[config.mk]
export PLATFORM = asap7
export DESIGN_NAME = posit_norm_adjust
export DESIGN_NICKNAME = d
export VERILOG_FILES = /design/src/rtl/posit_norm_adjust.sv
export SDC_FILE = /design/constraint.sdc
export NUM_CORES = 1
export LEC_CHECK = 0
export ABC_AREA = 1
export CAP_MARGIN = 25
export CELL_PAD_IN_SITES_DETAIL_PLACEMENT = 1
export CELL_PAD_IN_SITES_GLOBAL_PLACEMENT = 2
export CORE_MARGIN = 1
export CORE_UTILIZATION = 35
export CORNER = WC
export CTS_CLUSTER_DIAMETER = 50
export DETAILED_ROUTE_END_ITERATION = 10
export DONT_BUFFER_PORTS = 1
export PLACE_DENSITY = 0.83
export SETUP_SLACK_MARGIN = 2.0
export SLEW_MARGIN = 25
export SYNTH_ARGS = -nofsm -noshare
export SYNTH_HDL_FRONTEND = slang
export SYNTH_SLANG_ARGS = --single-unit
[constraint.sdc]
# times in ps, capacitances in fF
create_clock -name clk -period 780 [get_ports clk]
set_clock_uncertainty 10 [all_clocks]
set_input_delay 195 -clock clk [delete_from_list [all_inputs] [get_ports clk]]
set_output_delay 195 -clock clk [all_outputs]
set_load 1 [all_outputs]
[src/rtl/posit_norm_adjust.sv]
// posit_norm_adjust: normalises a 2.(PROD_W-2) mantissa product so that the
// hidden bit sits at [PROD_W-2], tracks the matching scale, then splits the
// clamped scale into a posit regime run length and exponent field.
// The regime/exponent split is evaluated combinationally on the edge that
// leaves CHECK or NORM with a normalised mantissa, so the decomposition costs
// no extra cycle: results and done appear together on entry to DONE. The
// DECOMP encoding performs the same split from the held registers if entered.
module posit_norm_adjust #(
  parameter int  PROD_W  = 64,
  parameter int  SCALE_W = 10,
  parameter int  ES      = 3,
  parameter int  NBITS   = 32,
  localparam int RUN_W   = $clog2(NBITS) + 1,
  localparam int SH_W    = $clog2(PROD_W)
) (
  input  logic                      clk,
  input  logic                      reset,
  input  logic                      start,
  input  logic signed [SCALE_W-1:0] scale_in,
  input  logic [PROD_W-1:0]         mant_prod,
  output logic                      busy,
  output logic                      done,
  output logic                      zero,
  output logic                      sat,
  output logic                      sticky,
  output logic                      exp_sign,
  output logic [PROD_W-1:0]         mant_adj,
  output logic signed [SCALE_W-1:0] scale_out,
  output logic [SH_W-1:0]           shift_amt,
  output logic [RUN_W-1:0]          adj_regime,
  output logic [ES-1:0]             adj_exp
);

  localparam logic [2:0] IDLE   = 3'd0;
  localparam logic [2:0] CHECK  = 3'd1;
  localparam logic [2:0] NORM   = 3'd2;
  localparam logic [2:0] DECOMP = 3'd3;
  localparam logic [2:0] DONE   = 3'd4;

  // Internal scale carries one guard bit so shifting never wraps before clamping.
  localparam logic signed [SCALE_W:0] SCALE_MAX = (SCALE_W+1)'((NBITS - 2) << ES);
  localparam logic signed [SCALE_W:0] SCALE_MIN = -SCALE_MAX;
  localparam logic signed [SCALE_W:0] SCALE_ONE = (SCALE_W+1)'(1'b1);
  localparam logic [SH_W-1:0]         SH_ONE    = SH_W'(1'b1);

  logic [2:0]                state_r, state_n;
  logic [PROD_W-1:0]         mant_r, mant_n;
  logic signed [SCALE_W:0]   scale_r, scale_n;
  logic [SH_W-1:0]           shift_r, shift_n;
  logic                      sticky_r, sticky_n;
  logic                      clear_s, zero_hit_s, decomp_s;

  logic signed [SCALE_W:0]   clamp_s, k_s;
  logic                      clip_s;
  logic [RUN_W-1:0]          regime_s;

  logic                      busy_r, done_r, zero_r, sat_r, esign_r;
  logic signed [SCALE_W-1:0] scale_out_r;
  logic [RUN_W-1:0]          regime_r;
  logic [ES-1:0]             exp_r;

  // Next-state and datapath step for the normalisation sequencer.
  always_comb begin
    state_n    = state_r;
    mant_n     = mant_r;
    scale_n    = scale_r;
    shift_n    = shift_r;
    sticky_n   = sticky_r;
    clear_s    = 1'b0;
    zero_hit_s = 1'b0;
    decomp_s   = 1'b0;
    case (state_r)
      IDLE: begin
        if (start) begin
          mant_n   = mant_prod;
          scale_n  = {scale_in[SCALE_W-1], scale_in};
          shift_n  = '0;
          sticky_n = 1'b0;
          clear_s  = 1'b1;
          state_n  = CHECK;
        end else begin
          state_n = IDLE;
        end
      end
      CHECK: begin
        if (mant_r == '0) begin
          zero_hit_s = 1'b1;
          state_n    = DONE;
        end else if (mant_r[PROD_W-1]) begin
          // Product in [2,4): one right shift, remember the dropped bit.
          mant_n   = {1'b0, mant_r[PROD_W-1:1]};
          sticky_n = mant_r[0];
          scale_n  = scale_r + SCALE_ONE;
          decomp_s = 1'b1;
          state_n  = DONE;
        end else if (mant_r[PROD_W-2]) begin
          decomp_s = 1'b1;
          state_n  = DONE;
        end else begin
          state_n = NORM;
        end
      end
      NORM: begin
        if (mant_r[PROD_W-2]) begin
          decomp_s = 1'b1;
          state_n  = DONE;
        end else begin
          mant_n  = {mant_r[PROD_W-2:0], 1'b0};
          scale_n = scale_r - SCALE_ONE;
          shift_n = shift_r + SH_ONE;
        end
      end
      DECOMP: begin
        decomp_s = 1'b1;
        state_n  = DONE;
      end
      DONE: begin
        state_n = IDLE;
      end
      default: begin
        state_n = IDLE;
      end
    endcase
  end

  // Clamp the final scale and split it into regime run length and exponent.
  always_comb begin
    if (scale_n > SCALE_MAX) begin
      clamp_s = SCALE_MAX;
      clip_s  = 1'b1;
    end else if (scale_n < SCALE_MIN) begin
      clamp_s = SCALE_MIN;
      clip_s  = 1'b1;
    end else begin
      clamp_s = scale_n;
      clip_s  = 1'b0;
    end
    k_s = clamp_s >>> ES;
    if (k_s[SCALE_W]) begin
      regime_s = RUN_W'(-k_s);
    end else begin
      regime_s = RUN_W'(k_s + SCALE_ONE);
    end
  end

  // State, working operands and registered result outputs.
  always_ff @(posedge clk or posedge reset) begin
    if (reset) begin
      state_r     <= IDLE;
      mant_r      <= '0;
      scale_r     <= '0;
      shift_r     <= '0;
      sticky_r    <= 1'b0;
      busy_r      <= 1'b0;
      done_r      <= 1'b0;
      zero_r      <= 1'b0;
      sat_r       <= 1'b0;
      esign_r     <= 1'b0;
      scale_out_r <= '0;
      regime_r    <= '0;
      exp_r       <= '0;
    end else begin
      state_r  <= state_n;
      mant_r   <= mant_n;
      scale_r  <= scale_n;
      shift_r  <= shift_n;
      sticky_r <= sticky_n;
      busy_r   <= (state_n != IDLE) && (state_n != DONE);
      done_r   <= (state_n == DONE);
      if (clear_s) begin
        zero_r <= 1'b0;
        sat_r  <= 1'b0;
      end else if (zero_hit_s) begin
        zero_r      <= 1'b1;
        sat_r       <= 1'b0;
        esign_r     <= 1'b0;
        scale_out_r <= '0;
        regime_r    <= '0;
        exp_r       <= '0;
      end else if (decomp_s) begin
        sat_r       <= clip_s;
        esign_r     <= clamp_s[SCALE_W];
        scale_out_r <= clamp_s[SCALE_W-1:0];
        regime_r    <= regime_s;
        exp_r       <= clamp_s[ES-1:0];
      end
    end
  end

  assign busy       = busy_r;
  assign done       = done_r;
  assign zero       = zero_r;
  assign sat        = sat_r;
  assign sticky     = sticky_r;
  assign exp_sign   = esign_r;
  assign mant_adj   = mant_r;
  assign scale_out  = scale_out_r;
  assign shift_amt  = shift_r;
  assign adj_regime = regime_r;
  assign adj_exp    = exp_r;

endmodule
Word level (Yosys, flattened, before mapping)
Cells that the tools add are included.

operators by class
  add/sub/neg operators = 5
  multiply operators = 0
  div/mod/pow operators = 0
  $lt $le $gt $ge = 2
  eq/ne operators = 9
  shift-type cells = 0
  mux-type cells = 49
  bitwise operators = 1
  reductions and logical operators = 16

operators by type and width
  operator                                                                        number
  64-bit two-way mux                                                              3
  64-bit case mux with 3 select lines                                             1
  11-bit two-way mux                                                              6
  64-bit logical NOT                                                              1
  63-bit two-way mux                                                              1
  11-bit case mux with 3 select lines                                             1
  6-bit two-way mux                                                               5
  1-bit two-way mux                                                               20
  10-bit two-way mux                                                              2
  3-bit two-way mux                                                               6
  3-bit case mux with 4 select lines                                              1
  6-bit case mux with 2 select lines                                              1
  4-bit AND reduction                                                             3
  11-bit by 2-bit adder with 11-bit output (second input constant)                1
  11-bit by 9-bit > comparator with 1-bit output (second input constant)          1
  11-bit by 9-bit less-than comparator with 1-bit output (second input constant)  1
  11-bit by 2-bit subtractor with 11-bit output (second input constant)           1
  3-bit nonzero test                                                              3
  2-bit inequality test (second input constant)                                   4
  2-bit nonzero test                                                              4
  6-bit by 1-bit adder with 6-bit output (second input constant)                  1
  6-bit by 2-bit adder with 6-bit output (second input constant)                  1
  3-bit by 2-bit equality test with 1-bit output (second input constant)          2
  6-bit negator                                                                   1
  11 further kinds                                                                11

word-level totals
  register bits after elaboration = 109
  latch bits = 0
  bits in writable memories = 0
  bits in read-only memories = 0
  input port bits = 77
  output and inout bits = 95
  logic and storage cells = 97
  memories kept = 0

Depth between registers and ports, before layout
Gate-level depths: netlist (run 1).

  depth after elaboration = 11
  depth in mapped cells = 19
  gate-level depth less buffers = 18

Least setup slack after synthesis (run 1)
OpenSTA, ideal clock, no wires.

  path kind = in2reg
  start = in start
  end = reg regime_r[2] (netlist: adj_regime[2])
  library setup time = 38.8 ps
  arrival time = 701.7 ps
  required time = 731.2 ps
  slack = 29.5 ps
  cell stages on the path = 15
  cell sequence = BUFx3 > INVx1 > NOR2x2 > AOI22x1 > NAND3x2 > INVx1 > NAND2x1 > NOR2x1 > OAI21x1 > NAND2x1 > INVx1 > NAND2x1 > MAJx2 > AND2x2 > OAI22x1

on the way
  cells in the longest elaborated chain, start to end = 9
  elaborated cells between the ends (all ways) = 15
  classes of those cells = add/sub: 2; order compare: 2; mux: 9; bitwise: 1; reduce/logical: 1

RTL lines
  element                                                                  line      text
  start: declaration                                                       18        input logic start,
  11-bit two-way mux *                                                     74        if (start) begin
  11-bit case mux with 3 select lines *                                    72        case (state_r)
  named net scale_n[6]                                                     48        logic signed [SCALE_W:0] scale_r, scale_n;
  11-bit by 9-bit less-than comparator with 1-bit output                   131       end else if (scale_n < SCALE_MIN) begin
  11-bit two-way mux                                                       131
  11-bit two-way mux *                                                     128       if (scale_n > SCALE_MAX) begin
  6-bit by 2-bit adder with 6-bit output or 6-bit negator (tied branches)  142, 140
  6-bit two-way mux *                                                      139       if (k_s[SCALE_W]) begin
  6-bit two-way mux *                                                      180       end else if (decomp_s) begin
  6-bit two-way mux *                                                      173       end else if (zero_hit_s) begin
  end signal: assignment                                                   184       regime_r <= regime_s;
  end: declaration                                                         59        logic [RUN_W-1:0] regime_r;

The timed path passes the listed nets; every way through them passes the cells marked *. The select of a mux whose other input is x is not followed.
A chain may end at the register's enable or synchronous reset.

Worst setup path in the final report (run 1)
  start = reg scale_r[4]
  end = reg regime_r[3] (netlist: adj_regime[3])

on the way
  cells in the longest elaborated chain, start to end = 11
  elaborated cells between the ends (all ways) = 16
  classes of those cells = add/sub: 4; order compare: 2; mux: 10

RTL lines
  element                                                                  line      text
  start: declaration                                                       48
  start signal: assignment                                                 165       scale_r <= scale_n;
  11-bit by 2-bit adder with 11-bit output                                 93        scale_n = scale_r + SCALE_ONE;
  11-bit two-way mux                                                       89        end else if (mant_r[PROD_W-1]) begin
  11-bit two-way mux                                                       86        if (mant_r == '0) begin
  11-bit case mux with 3 select lines *                                    72
  named net scale_n[10]                                                    48
  11-bit by 9-bit less-than comparator with 1-bit output                   131
  11-bit two-way mux                                                       131
  11-bit two-way mux *                                                     128
  6-bit by 2-bit adder with 6-bit output or 6-bit negator (tied branches)  142, 140
  6-bit two-way mux *                                                      139
  6-bit two-way mux *                                                      180
  6-bit two-way mux *                                                      173

Marks and branches as above.

==> summary.txt, run 1 <==
Global routing
  – Largest net degree at the start of global routing: between 50 and 60
  – Vias in the first global route: 7,470
  – All-Layer GR Usage: 8.93%
  – Global-route wire length before repair: 4260 um
  – Overflow after GRT: 0

Timing
  – Period utilization: 94.9%
  – Hold Slack: 73.0 ps
  – Rel. slew slack: approximately 36%
  – Fin crit period: 740 ps
  – Max Slew Vio Count: 0
  – RSZ-0062 raised after global routing: false
  – Setup_tns: 0 ps
  – Worst-margin pin slew: slightly above 200 ps
  – Fmax: 1350 MHz
  – Final number of setup-violating endpoints: 0
  – Final hold vios: 0
  – Setup ws final: 39.7 ps

Critical path
  – R2R cell count: 18
  – CP Max Fanout: 9
  – Startpoint Class: flop
  – Critical path's largest stage delay: 126 ps
  – Critical Path RT: about 840 ps
  – Critical path class: reg -> reg
  – Sequence of cells on the critical path: NOR2x1 -> NAND2x2 -> NOR2x2 -> NAND2x2 -> NOR2x2 -> AND2x4 -> NAND2x2 -> OAI21x1 -> NAND2x2 -> INVx3 -> OAI21x1 -> BUFx2 -> NAND2x2 -> NAND2x1 -> NAND2x1 -> INVx1 -> OAI21x1 -> NAND3x1
  – Slowest-stage cell, CP: DFFASRHQNx1
  – RR Startpoint: scale_r[4]
  – Top cell by count, worst path: NAND2x2
  – Setup crit end kind: flop
  – FF-to-FF setup slack: 40 ps
  – CP Launch Point: scale_r[4]
  – RR Endpoint: adj_regime[3]
  – CP arrival: 805 ps

Finish
  – Nets: approximately 1,000
  – Area grow syn2layout: 8.99%
  – Design Area, Final: 116 um2
  – Fillcell total: 1,848
  – Footprint of the multi-input gates: 56.0 um2
  – Ratio of cells with drive above 1 in the final layout: between 10% and 20%
  – Post-layout util: 38.5%
  – Reg area: 38.7 um2
  – Ant. Diodes: 0

Routing
  – Wire per inst: 2.66 um
  – Initial DRC Count: 264
  – WL final: about 2800 um
  – DR pass1 iterations: 4
  – Number of remaining DRC errors: 0
  – DR vias: roughly 8.0k
  – Via density: roughly 7.6
  – Remaining antenna violation count after routing: 0

Clocking
  – Worst-case clock buffer depth: 2
  – Clock Latency Late Sink: between 100 and 150 ps
  – CTS resizes: 0
  – Root Driver: BUFx4
  – Num Clock Sinks: between 100 and 150
  – CTS tree: done
  – Clk pin slew, worst setup/hold paths: ~56 ps
  – Num CTS Buffers: 9
  – H-Tree Depth: 3

Pwr
  – Pwr Density: 8430 nW/um2
  – Pleak: approximately 1.0 uW
  – Worst ir drop on vdd: 0.00199 V

Yosys
  – Yosys top cell by area: DFFASRHQNx1
  – Sequential-to-total area share from yosys stat: 36.4%
  – Flops & latches, synth: 102
  – Simple-Gate Fraction of Synth Area: 25.9%
  – Top-area cell type share of the netlist area: 36.4%
  – Post-synthesis adder-cell area fraction: 0.124%
  – Mapped Area: 106 um2
  – Largest family of logic cells by synthesized area: compound AO/OA/AOI/OAI gates
  – Dominant cells by area after synthesis: DFFASRHQNx1 36%, AO21x1 8.4%, AO32x1 5.8%, INVx1 5.6%, NOR2x1 5.2%
  – Yosys warns: 1
  – Post-synthesis compound-gate area fraction: 26.3%
  – Cells after Synth: between 800 and 900
  – Avg Cell Area, Syn: 0.128 um2
  – Post-synthesis xor/xnor area fraction: 0.453%
  – Post-synth cell types: between 40 and 50

Floorplanning
  – Die Footprint: 377 um2
  – Die height: 19.4 um
  – Initial core utilization: 35.3%
  – FP Rows: 64
  – CORE AREA: 300 um2
  – Num ports: between 150 and 200
  – Die Wd: roughly 19 um

Placement
  – GP Congestion: about 0.57
  – Post-Place Setup Slack: 4.39 ps
  – Hpwl dp: 2130 um
  – # port buffers: 0
  – Post-DP Area: 111 um2

Run
  – MaxCap Viol Count: 0

Worst hold path
  – Hold Path Class: reg -> reg
  – Min-Delay Path Depth: 1
  – Hold Crit Start: shift_amt[3]
  – Hold Path End: shift_amt[3]

Status
  – Status: completed
worst max path at each step:
stage / cells past startpoint / endpoint
5_1_grt: 17 / adj_regime[3]
4_1_cts: 16 / adj_regime[4]
3_3_place_gp: 17 / adj_regime[4]
2_1_floorplan: 15 / adj_regime[2]
6_report: 18 / adj_regime[3]
3_5_place_dp: 17 / adj_regime[4]
synthesized netlist by cell type (all sizes together):
cell / count
AOI221: 1
OR2: 1
AO221: 10
MAJ: 1
OAI21: 29
OAI22: 2
AND3: 18
XOR2: 3
AOI22: 1
AND5: 8
NOR2: 72
OA21: 33
TIEHI: 1
TIELO: 1
AOI21: 22
AND2: 51
OA211: 1
NAND2: 47
NAND3: 21
AO32: 53
BUF: 59
NOR3: 12
INV: 143
AO21: 103
AO22: 9
DFFASRHQN: 102
AND4: 24
OR3: 1
power breakdown:
group	switching (uW)	internal, uW	leakage, uW	total, uW
Sequential	53.0	201	0.228	254
Clock	54.0	25.0	0.0359	79.0
Combinational	385	257	0.745	643
cells by family after synthesis:
family / count (synthesis)
compound gates: 264
xor+xnor: 3
fa+ha+maj: 1
buf+inv: 202
flops: 102
other cells: 2
simple gates: 255
state kept, by name, summed over array words and instances, names as in the netlist:
register	count
adj_regime	5
done	1
mant_adj	64
scale_r	11
shift_amt	6
busy	1
zero	1
sticky	1
scale_out	8
state_r	2
exp_sign	1
sat	1
through the flow:
stage / total power, uW / std cells
2_1_floorplan: 820 / 930
3_3_place_gp: 885 / 1022
3_5_place_dp: 891 / 1022
4_1_cts: 974 / 1045
5_1_grt: 1020 / 1054
6_report: 976 / 1054
cell type report:
type,instances,share of cell area [%]
Multi-Input combinational cell,523,48.4
Timing Repair Buffer,39,2.90
Sequential cell,102,33.4
Clock inverter,7,1.76
Clock buffer,9,0.794
Tie cell,103,3.89
Tap cell,128,3.23
Inverter,143,5.58
layer usage:
layer | up-vias | share of wire, % | routed length, um | track usage [%]
M7 | - | 0 | 0 | 0
M6 | 0 | 0 | 0 | 0
M5 | 0 | 3.9 | 109 | 2.47
M4 | 109 | 11 | 302 | 3.77
M3 | 500 | 47 | 1330 | 17.5
M2 | 4526 | 38 | 1070 | 20.0
M1 | 2890 | - | - | -
repair_timing:
item | CTS | global route
endpoints found under the hold margin | 0 | 0
setup buffers | 7 | 9
cloned | 0 | 0
setup endpoints to repair | 2 | 3
hold buffers | 0 | 0
cell usage in the layout, fill, tap and decap left out, drive strengths merged:
| master | netlist | layout |
|---|---|---|
| OA21 | 33 | 33 |
| XOR2 | 3 | 3 |
| OA211 | 1 | 1 |
| NAND3 | 21 | 21 |
| BUF | 59 | 48 |
| AND4 | 24 | 24 |
| AOI22 | 1 | 1 |
| AND3 | 18 | 18 |
| AND5 | 8 | 8 |
| AO221 | 10 | 10 |
| NAND2 | 47 | 47 |
| DFFASRHQN | 102 | 102 |
| NOR3 | 12 | 12 |
| AOI21 | 22 | 22 |
| AO21 | 103 | 103 |
| NOR2 | 72 | 72 |
| CKINVDC | 0 | 5 |
| OAI22 | 2 | 2 |
| TIELO | 1 | 1 |
| INV | 143 | 145 |
| TIEHI | 1 | 102 |
| OAI21 | 29 | 29 |
| AND2 | 51 | 51 |
| MAJ | 1 | 1 |
| AO22 | 9 | 9 |
| OR3 | 1 | 1 |
| OR2 | 1 | 1 |
| AOI221 | 1 | 1 |
| AO32 | 53 | 53 |
critical path: cells and delay by family, from the launching register on:
kind	cells	cell delay (ps)
buffers and inverters	3	114
AND/OR/NAND/NOR	12	380
flip-flops	1	126
AO/OA/AOI/OAI	3	75
(Power assumes the default switching activity.)
==> run 2: changes to the inputs <==
--- a/config.mk
+++ b/config.mk
@@ -5,7 +5,6 @@
 export SDC_FILE = /design/constraint.sdc
 export NUM_CORES = 1
 export LEC_CHECK = 0
-export ABC_AREA = 1
 export CAP_MARGIN = 25
 export CELL_PAD_IN_SITES_DETAIL_PLACEMENT = 1
 export CELL_PAD_IN_SITES_GLOBAL_PLACEMENT = 2
==> run 2 against run 1 <==
Against the previous run: core utilization down 0.37 points; die area is 6.6% lower; total power is 16% lower; register-to-register slack improved by 19 ps; final cell count is 11% lower; critical path depth is 9 lower; maximum frequency rose by 2.6%; worst setup slack improved by 19 ps; largest power group unchanged; highest routed layer unchanged.
==> summary.txt, run 2 <==
Global routing
  – Largest net degree at the start of global routing: 66 (+22%)
  – Overflow after GRT: 0 (unchanged)
  – Vias in the first global route: 6,772 (-9.3%)
  – All-Layer GR Usage: 9.19% (+0.26 points)
  – Global-route wire length before repair: 3960 um (-6.9%)

Floorplanning
  – Num ports: 172 (unchanged)
  – Initial core utilization: 35.7% (+0.36 points)
  – Die height: 18.8 um (-3.3%)
  – Die Footprint: 352 um2 (-6.6%)
  – Die Wd: 18.8 um (-3.3%)
  – FP Rows: 61 (-4.7%)
  – CORE AREA: 276 um2 (-8.2%)

Pwr
  – Pleak: 0.881 uW (-13%)
  – Tot Pwr: 816 uW (-16%)
  – Worst ir drop on vdd: 0.00179 V (-10%)
  – Pwr Density: 7760 nW/um2 (-8.0%)

Critical path
  – Startpoint Class: flop
  – Sequence of cells on the critical path: AND2x2 -> NAND2x1 -> OAI21x1 -> AO221x1 -> OR4x1 -> AO21x1 -> OA211x2 -> XNOR2x1 -> AO22x2
  – Slowest-stage cell, CP: DFFASRHQNx1
  – Critical path's largest stage delay: 158 ps (+32 ps)
  – Buf/Inv on CP: 0 (-3)
  – Critical path class: reg -> reg
  – Setup crit end kind: flop
  – CP Max Fanout: 11 (+2)
  – CP arrival: 784 ps (-21 ps)
  – Critical Path RT: 842 ps (-2 ps)
  – Family with the most delay on the worst path: compound AO/OA/AOI/OAI gates

Finish
  – Fillcell total: 1,655 (-10%)
  – Largest register FFs: 64 (unchanged)
  – Ant. Diodes: 0 (unchanged)
  – Ratio of cells with drive above 1 in the final layout: 25.2% (+5.4 points)
  – Most frequent cells in the layout: 165 x INVx1, 102 x DFFASRHQNx1, 102 x TIEHIx1
  – Area grow syn2layout: 6.87%
  – Most common cell after layout, fill and taps aside: INVx1
  – Layout Cells excl Fill: 941 (-11%)
  – Nets: 891 (-11%)

Clocking
  – H-Tree Depth: 3 (unchanged)
  – Worst-case clock buffer depth: 2 (unchanged)
  – CTS tree: done
  – Clock Latency Late Sink: 102 ps (-4 ps)
  – Setup bufs post-CTS: 0 (-7)
  – Num CTS Buffers: 9 (unchanged)
  – Num Clock Sinks: 102 (unchanged)
  – Root Driver: BUFx4
  – Hold_buf cts: 0 (unchanged)
  – Clk pin slew, worst setup/hold paths: 50 ps (-6 ps)
  – CTS resizes: 0 (unchanged)

Yosys
  – Top FF cell, synth: DFFASRHQNx1
  – Flops & latches, synth: 102 (unchanged)
  – Dominant cells by area after synthesis: DFFASRHQNx1 39%, OA222x2 11%, INVx1 7.4%, NAND2x1 7.3%, OA21x2 7.2%
  – Avg Cell Area, Syn: 0.131 um2 (+2.3%)
  – FFs w/ async S/R, synth: 100% (unchanged)
  – Yosys top cell by area: DFFASRHQNx1
  – Top-count cell post-synth: INVx1
  – Mapped Area: 98.4 um2 (-7.3%)
  – Synth top cells by count: 166 x INVx1, 102 x DFFASRHQNx1, 82 x NAND2x1, 69 x OA21x2, 61 x OA222x2
  – Yosys warns: 1 (unchanged)
  – Sequential-to-total area share from yosys stat: 39.3% (+2.9 points)
  – Post-synth cell types: 40 (-2.4%)
  – Top-area cell type share of the netlist area: 39.3% (+2.9 points)
  – Cells after Synth: 751 (-9.4%)

Worst hold path
  – Hold Path Class: reg -> reg

Routing
  – Initial DRC Count: 258 (-2.3%)
  – Via density: 8.07 (+6.0%)
  – Remaining antenna violation count after routing: 0 (unchanged)
  – WL final: 2700 um (-3.8%)
  – DR vias: 7,594 (-5.4%)
  – DR pass1 iterations: 4 (unchanged)
  – Number of remaining DRC errors: 0 (unchanged)
  – Wire per inst: 2.87 um (+7.8%)

Timing
  – Period utilization: 92.5% (-2.4 points)
  – Fin crit period: 721 ps (-19.0 ps)
  – RSZ-0062 raised after global routing: false
  – Setup_tns: 0 ps (unchanged)
  – Fmax: 1390 MHz (+2.6%)
  – Max Slew Vio Count: 0 (unchanged)
  – Rel. slew slack: 34.0% (-2.1 points)
  – Worst-margin pin slew: 211 ps (+6.59 ps)
  – Final hold vios: 0 (unchanged)
  – Final number of setup-violating endpoints: 0 (unchanged)

Placement
  – GP Congestion: 0.557 (-2.9%)
  – DP Cell Count: 923 (-9.7%)
  – # port buffers: 0 (unchanged)
  – Hpwl dp: 2000 um (-6.1%)

Status
  – Status: completed

Run
  – MaxCap Viol Count: 0 (unchanged)
run 2: changes by cell type after synthesis, moves of 31 or more:
cell / before / now
AO21x1: 102 / 14
OA222x2: 0 / 61
NOR2x1: 63 / 8
NAND2x1: 37 / 82
AO32x1: 53 / 15
OA21x2: 33 / 69
AND2x2: 50 / 16
INVx1: 135 / 166
run 2: power by group:
part	leakage, uW	internal, uW	total (uW)	switching, uW
Sequential	0.249	207	270	62.0
Combinational	0.600	216	474	257
Clock	0.0318	28.7	72.9	44.2
Total	0.881	452	816	363
run 2: cells by family after synthesis:
family                 share of synthesized area (%)
buffers and inverters                           13.4
flip-flops                                      39.3
other                                         0.0889
AND/OR/NAND/NOR                                 18.4
XOR/XNOR                                       0.844
AO/OA/AOI/OAI                                   28.0
run 2: through the flow:
step           cell area (um2)  hold WS [ps]  worst slack, ps  util (%)
6_report                   105          72.3             58.6      38.1
5_1_grt                    105          76.3             50.2      38.1
4_1_cts                    105          72.8             67.5      38.0
3_5_place_dp               103          73.3             61.8      37.2
3_3_place_gp               102          72.0             65.7      37.0
2_1_floorplan              103          69.0             96.3         -
run 2: final cells by class:
| type | count | area (um2) | share of cell area (%) |
|---|---|---|---|
| Clock buffer | 12 | 1.40 | 1.33 |
| Clock inverter | 4 | 0.642 | 0.610 |
| Inverter | 169 | 7.52 | 7.15 |
| Multi-Input combinational cell | 409 | 46.5 | 44.2 |
| Sequential cell | 102 | 38.7 | 36.8 |
| Tap cell | 122 | 3.56 | 3.38 |
| Tie cell | 103 | 4.51 | 4.28 |
| Timing Repair Buffer | 20 | 2.39 | 2.27 |
run 2: worst paths after layout:
path	to	depth (start not counted)	from	slack, ps
max	adj_regime[0]	9	state_r[0]	59
min	shift_amt[5]	1	shift_amt[5]	72
max reg2reg	adj_regime[0]	9	state_r[0]	59
min reg2reg	shift_amt[5]	1	shift_amt[5]	72
max in group asynchronous	mant_adj[43]	2	reset	481
min in group asynchronous	mant_adj[5]	1	reset	82
run 2: layer usage:
layer  vias to the layer above  GRT usage [%]  routed length [um]
M2                        4334           21.1                1000
M1                        2633              -                   -
M5                           0           2.87                 123
M6                           0              0                   0
M3                         513           17.9                1280
M4                         114           3.43                 295
M7                           -              0                   0
==> run 3: changes to the inputs <==
--- a/config.mk
+++ b/config.mk
@@ -9,12 +9,13 @@
 export CELL_PAD_IN_SITES_DETAIL_PLACEMENT = 1
 export CELL_PAD_IN_SITES_GLOBAL_PLACEMENT = 2
 export CORE_MARGIN = 1
-export CORE_UTILIZATION = 35
+export CORE_UTILIZATION = 41
 export CORNER = WC
 export CTS_CLUSTER_DIAMETER = 50
 export DETAILED_ROUTE_END_ITERATION = 10
 export DONT_BUFFER_PORTS = 1
-export PLACE_DENSITY = 0.83
+export GPL_ROUTABILITY_DRIVEN = 0
+export PLACE_DENSITY = 0.93
 export SETUP_SLACK_MARGIN = 2.0
 export SLEW_MARGIN = 25
 export SYNTH_ARGS = -nofsm -noshare
==> run 3 against run 2 <==
Against the previous run: non-clock buffer count up 7; maximum frequency up 3.6%; critical path type unchanged; core utilization up 6.2 points; combinational power up 1%; clock power down 7.7%; critical path depth up 1; flip-flop and latch count unchanged; clock-buffer cell count down 3; first-iteration DRC count down 31%; die area down 13%; total power down 0.15%.
==> summary.txt, run 3 (synthesis gave the netlist of run 2 again) <==
Status
  – Status: completed

Pwr
  – Pwr Density: 7730 nW/um2 (-0.41%)
  – Switching Share: 44.8% (+0.30 points)
  – Int Pwr: 449 uW (-0.68%)
  – Clock power frac: 8.3% (-0.6 points)
  – Tot Pwr: 815 uW (-0.15%)
  – Worst ir drop on vdd: 0.00230 V (+29%)
  – Logic pwr share: 59.0% (+1.0 points)
  – Pleak: 0.890 uW (+0.99%)
  – Seq pwr share: 32.7% (-0.3 points)
  – P_sw: 365 uW (+0.52%)

Finish
  – Largest register FFs: 64 (unchanged)
  – Nets: 898 (+0.79%)
  – Most common cell after layout, fill and taps aside: INVx1
  – Most frequent cells in the layout: 165 x INVx1, 102 x DFFASRHQNx1, 102 x TIEHIx1
  – Reg area: 38.7 um2 (unchanged)
  – Fillcell total: 1,536 (-7.2%)
  – Ant. Diodes: 0 (unchanged)
  – Ratio of cells with drive above 1 in the final layout: 25.8% (+0.63 points)
  – Footprint of the multi-input gates: 46.5 um2 (unchanged)
  – Area grow syn2layout: 7.16%

Global routing
  – Overflow after GRT: 0 (unchanged)
  – Global-route wire length before repair: 3860 um (-2.5%)
  – Largest net degree at the start of global routing: 65 (-1.5%)
  – All-Layer GR Usage: 10.1% (+0.92 points)
  – Vias in the first global route: 6,794 (+0.32%)

Routing
  – DR vias: 7,577 (-0.22%)
  – WL final: 2630 um (-2.7%)
  – DR pass1 iterations: 4 (unchanged)
  – Wire per inst: 2.80 um (-2.6%)
  – Number of remaining DRC errors: 0 (unchanged)
  – Via density: 8.06 (-0.12%)
  – Initial DRC Count: 177 (-31%)
  – Remaining antenna violation count after routing: 0 (unchanged)

Clocking
  – CTS resizes: 0 (unchanged)
  – Root Driver: BUFx4
  – Setup bufs post-CTS: 0 (unchanged)
  – CTS tree: done
  – Clk pin slew, worst setup/hold paths: 50 ps (about the same)
  – H-Tree Depth: 3 (unchanged)
  – Worst-case clock buffer depth: 2 (unchanged)
  – Num CTS Buffers: 9 (unchanged)
  – Clock Latency Late Sink: 103 ps (about the same)
  – Num Clock Sinks: 102 (unchanged)
  – Hold_buf cts: 0 (unchanged)

Floorplanning
  – Die Wd: 17.5 um (-6.8%)
  – Die height: 17.5 um (-6.8%)
  – CORE AREA: 238 um2 (-14%)
  – Die Footprint: 306 um2 (-13%)
  – FP Rows: 57 (-6.6%)
  – Num ports: 172 (unchanged)
  – Initial core utilization: 41.4% (+5.7 points)

Timing
  – Max Slew Vio Count: 0 (unchanged)
  – Fmax: 1440 MHz (+3.6%)
  – Final number of setup-violating endpoints: 0 (unchanged)
  – Hold Slack: 72.2 ps (-0.130 ps)
  – RSZ-0062 raised after global routing: false
  – Rel. slew slack: 39.2% (+5.2 points)
  – Worst-margin pin slew: 195 ps (-16.6 ps)
  – Fin crit period: 696 ps (-25.0 ps)
  – Final hold vios: 0 (unchanged)
  – Period utilization: 89.3% (-3.2 points)
  – Setup_tns: 0 ps (unchanged)

Critical path
  – Setup crit end kind: flop
  – Startpoint Class: flop
  – Critical Path RT: 846 ps (+4 ps)
  – Critical path class: reg -> reg
  – CP Max Fanout: 11 (unchanged)
  – CP arrival: 763 ps (-21 ps)

Worst hold path
  – Hold Path Class: reg -> reg

Run
  – MaxCap Viol Count: 0 (unchanged)

Placement
  – # port buffers: 0 (unchanged)
  – Hpwl dp: 1960 um (-1.6%)
[run 3: changes by cell type in the layout (fill, tap and decap cells not counted)]
cell     before  now
BUFx5         3    2
BUFx6f        0    4
BUFx10        2    0
INVx3         0    3
BUFx12f       4    2
BUFx3         3    6
INVx8         0    1
INVx6         2    1
BUFx12        0    2
[run 3: power by group through the flow]
stage | registers (uW) | logic (uW) | clock network (uW)
CTS | 266 | 478 | 67.8
floorplan | 255 | 449 | 0
global route | 271 | 505 | 71.3
global placement | 269 | 472 | 0
detailed placement | 270 | 477 | 0
finish | 267 | 481 | 67.3
[run 3: per-layer routing]
metal	track usage, %	wire [um]	vias up
M5	3.67	142	0
M3	18.9	1210	543
M1	-	-	2647
M2	23.4	960	4266
M4	3.99	318	121
M7	0	0	-
M6	0	0	0
[run 3: final timing paths]
path                                   start             to  slack, ps  depth (start not counted)
worst max-delay path              state_r[0]  adj_regime[0]         84                         10
worst max register to register    state_r[0]  adj_regime[0]         84                         10
worst min-delay path            shift_amt[5]   shift_amt[5]         72                          1
max in group asynchronous              reset   shift_amt[1]        495                          2
worst min register to register  shift_amt[5]   shift_amt[5]         72                          1
min in group asynchronous              reset  adj_regime[2]         80                          1
[run 3: critical path, stage by stage (launching register included)]
cell and delay, ps:
DFFASRHQNx1 128, BUFx2 69, INVx2 40, AND2x2 63, AO32x1 54, OR3x1 57
OR4x1 72, AOI21x1 49, OA211x2 59, XNOR2x1 32, AO22x2 36
[run 3: per-stage QoR]
step	cell area (um2)	utilization, %	std cells	setup WS (ps)
floorplan	103	-	852	96.3
global placement	103	43.2	920	86.4
detailed placement	103	43.2	920	80.3
CTS	104	44.0	936	92.6
global route	105	44.4	940	74.8
finish	105	44.4	940	83.6
[run 3: final cells by class]
cell class	instances	share of cell area, %
Clock inverter	7	0.843
Tie cell	103	4.27
Sequential cell	102	36.7
Clock buffer	9	0.871
Multi-Input combinational cell	409	44.1
Tap cell	114	3.15
Timing Repair Buffer	27	2.97
Inverter	169	7.13
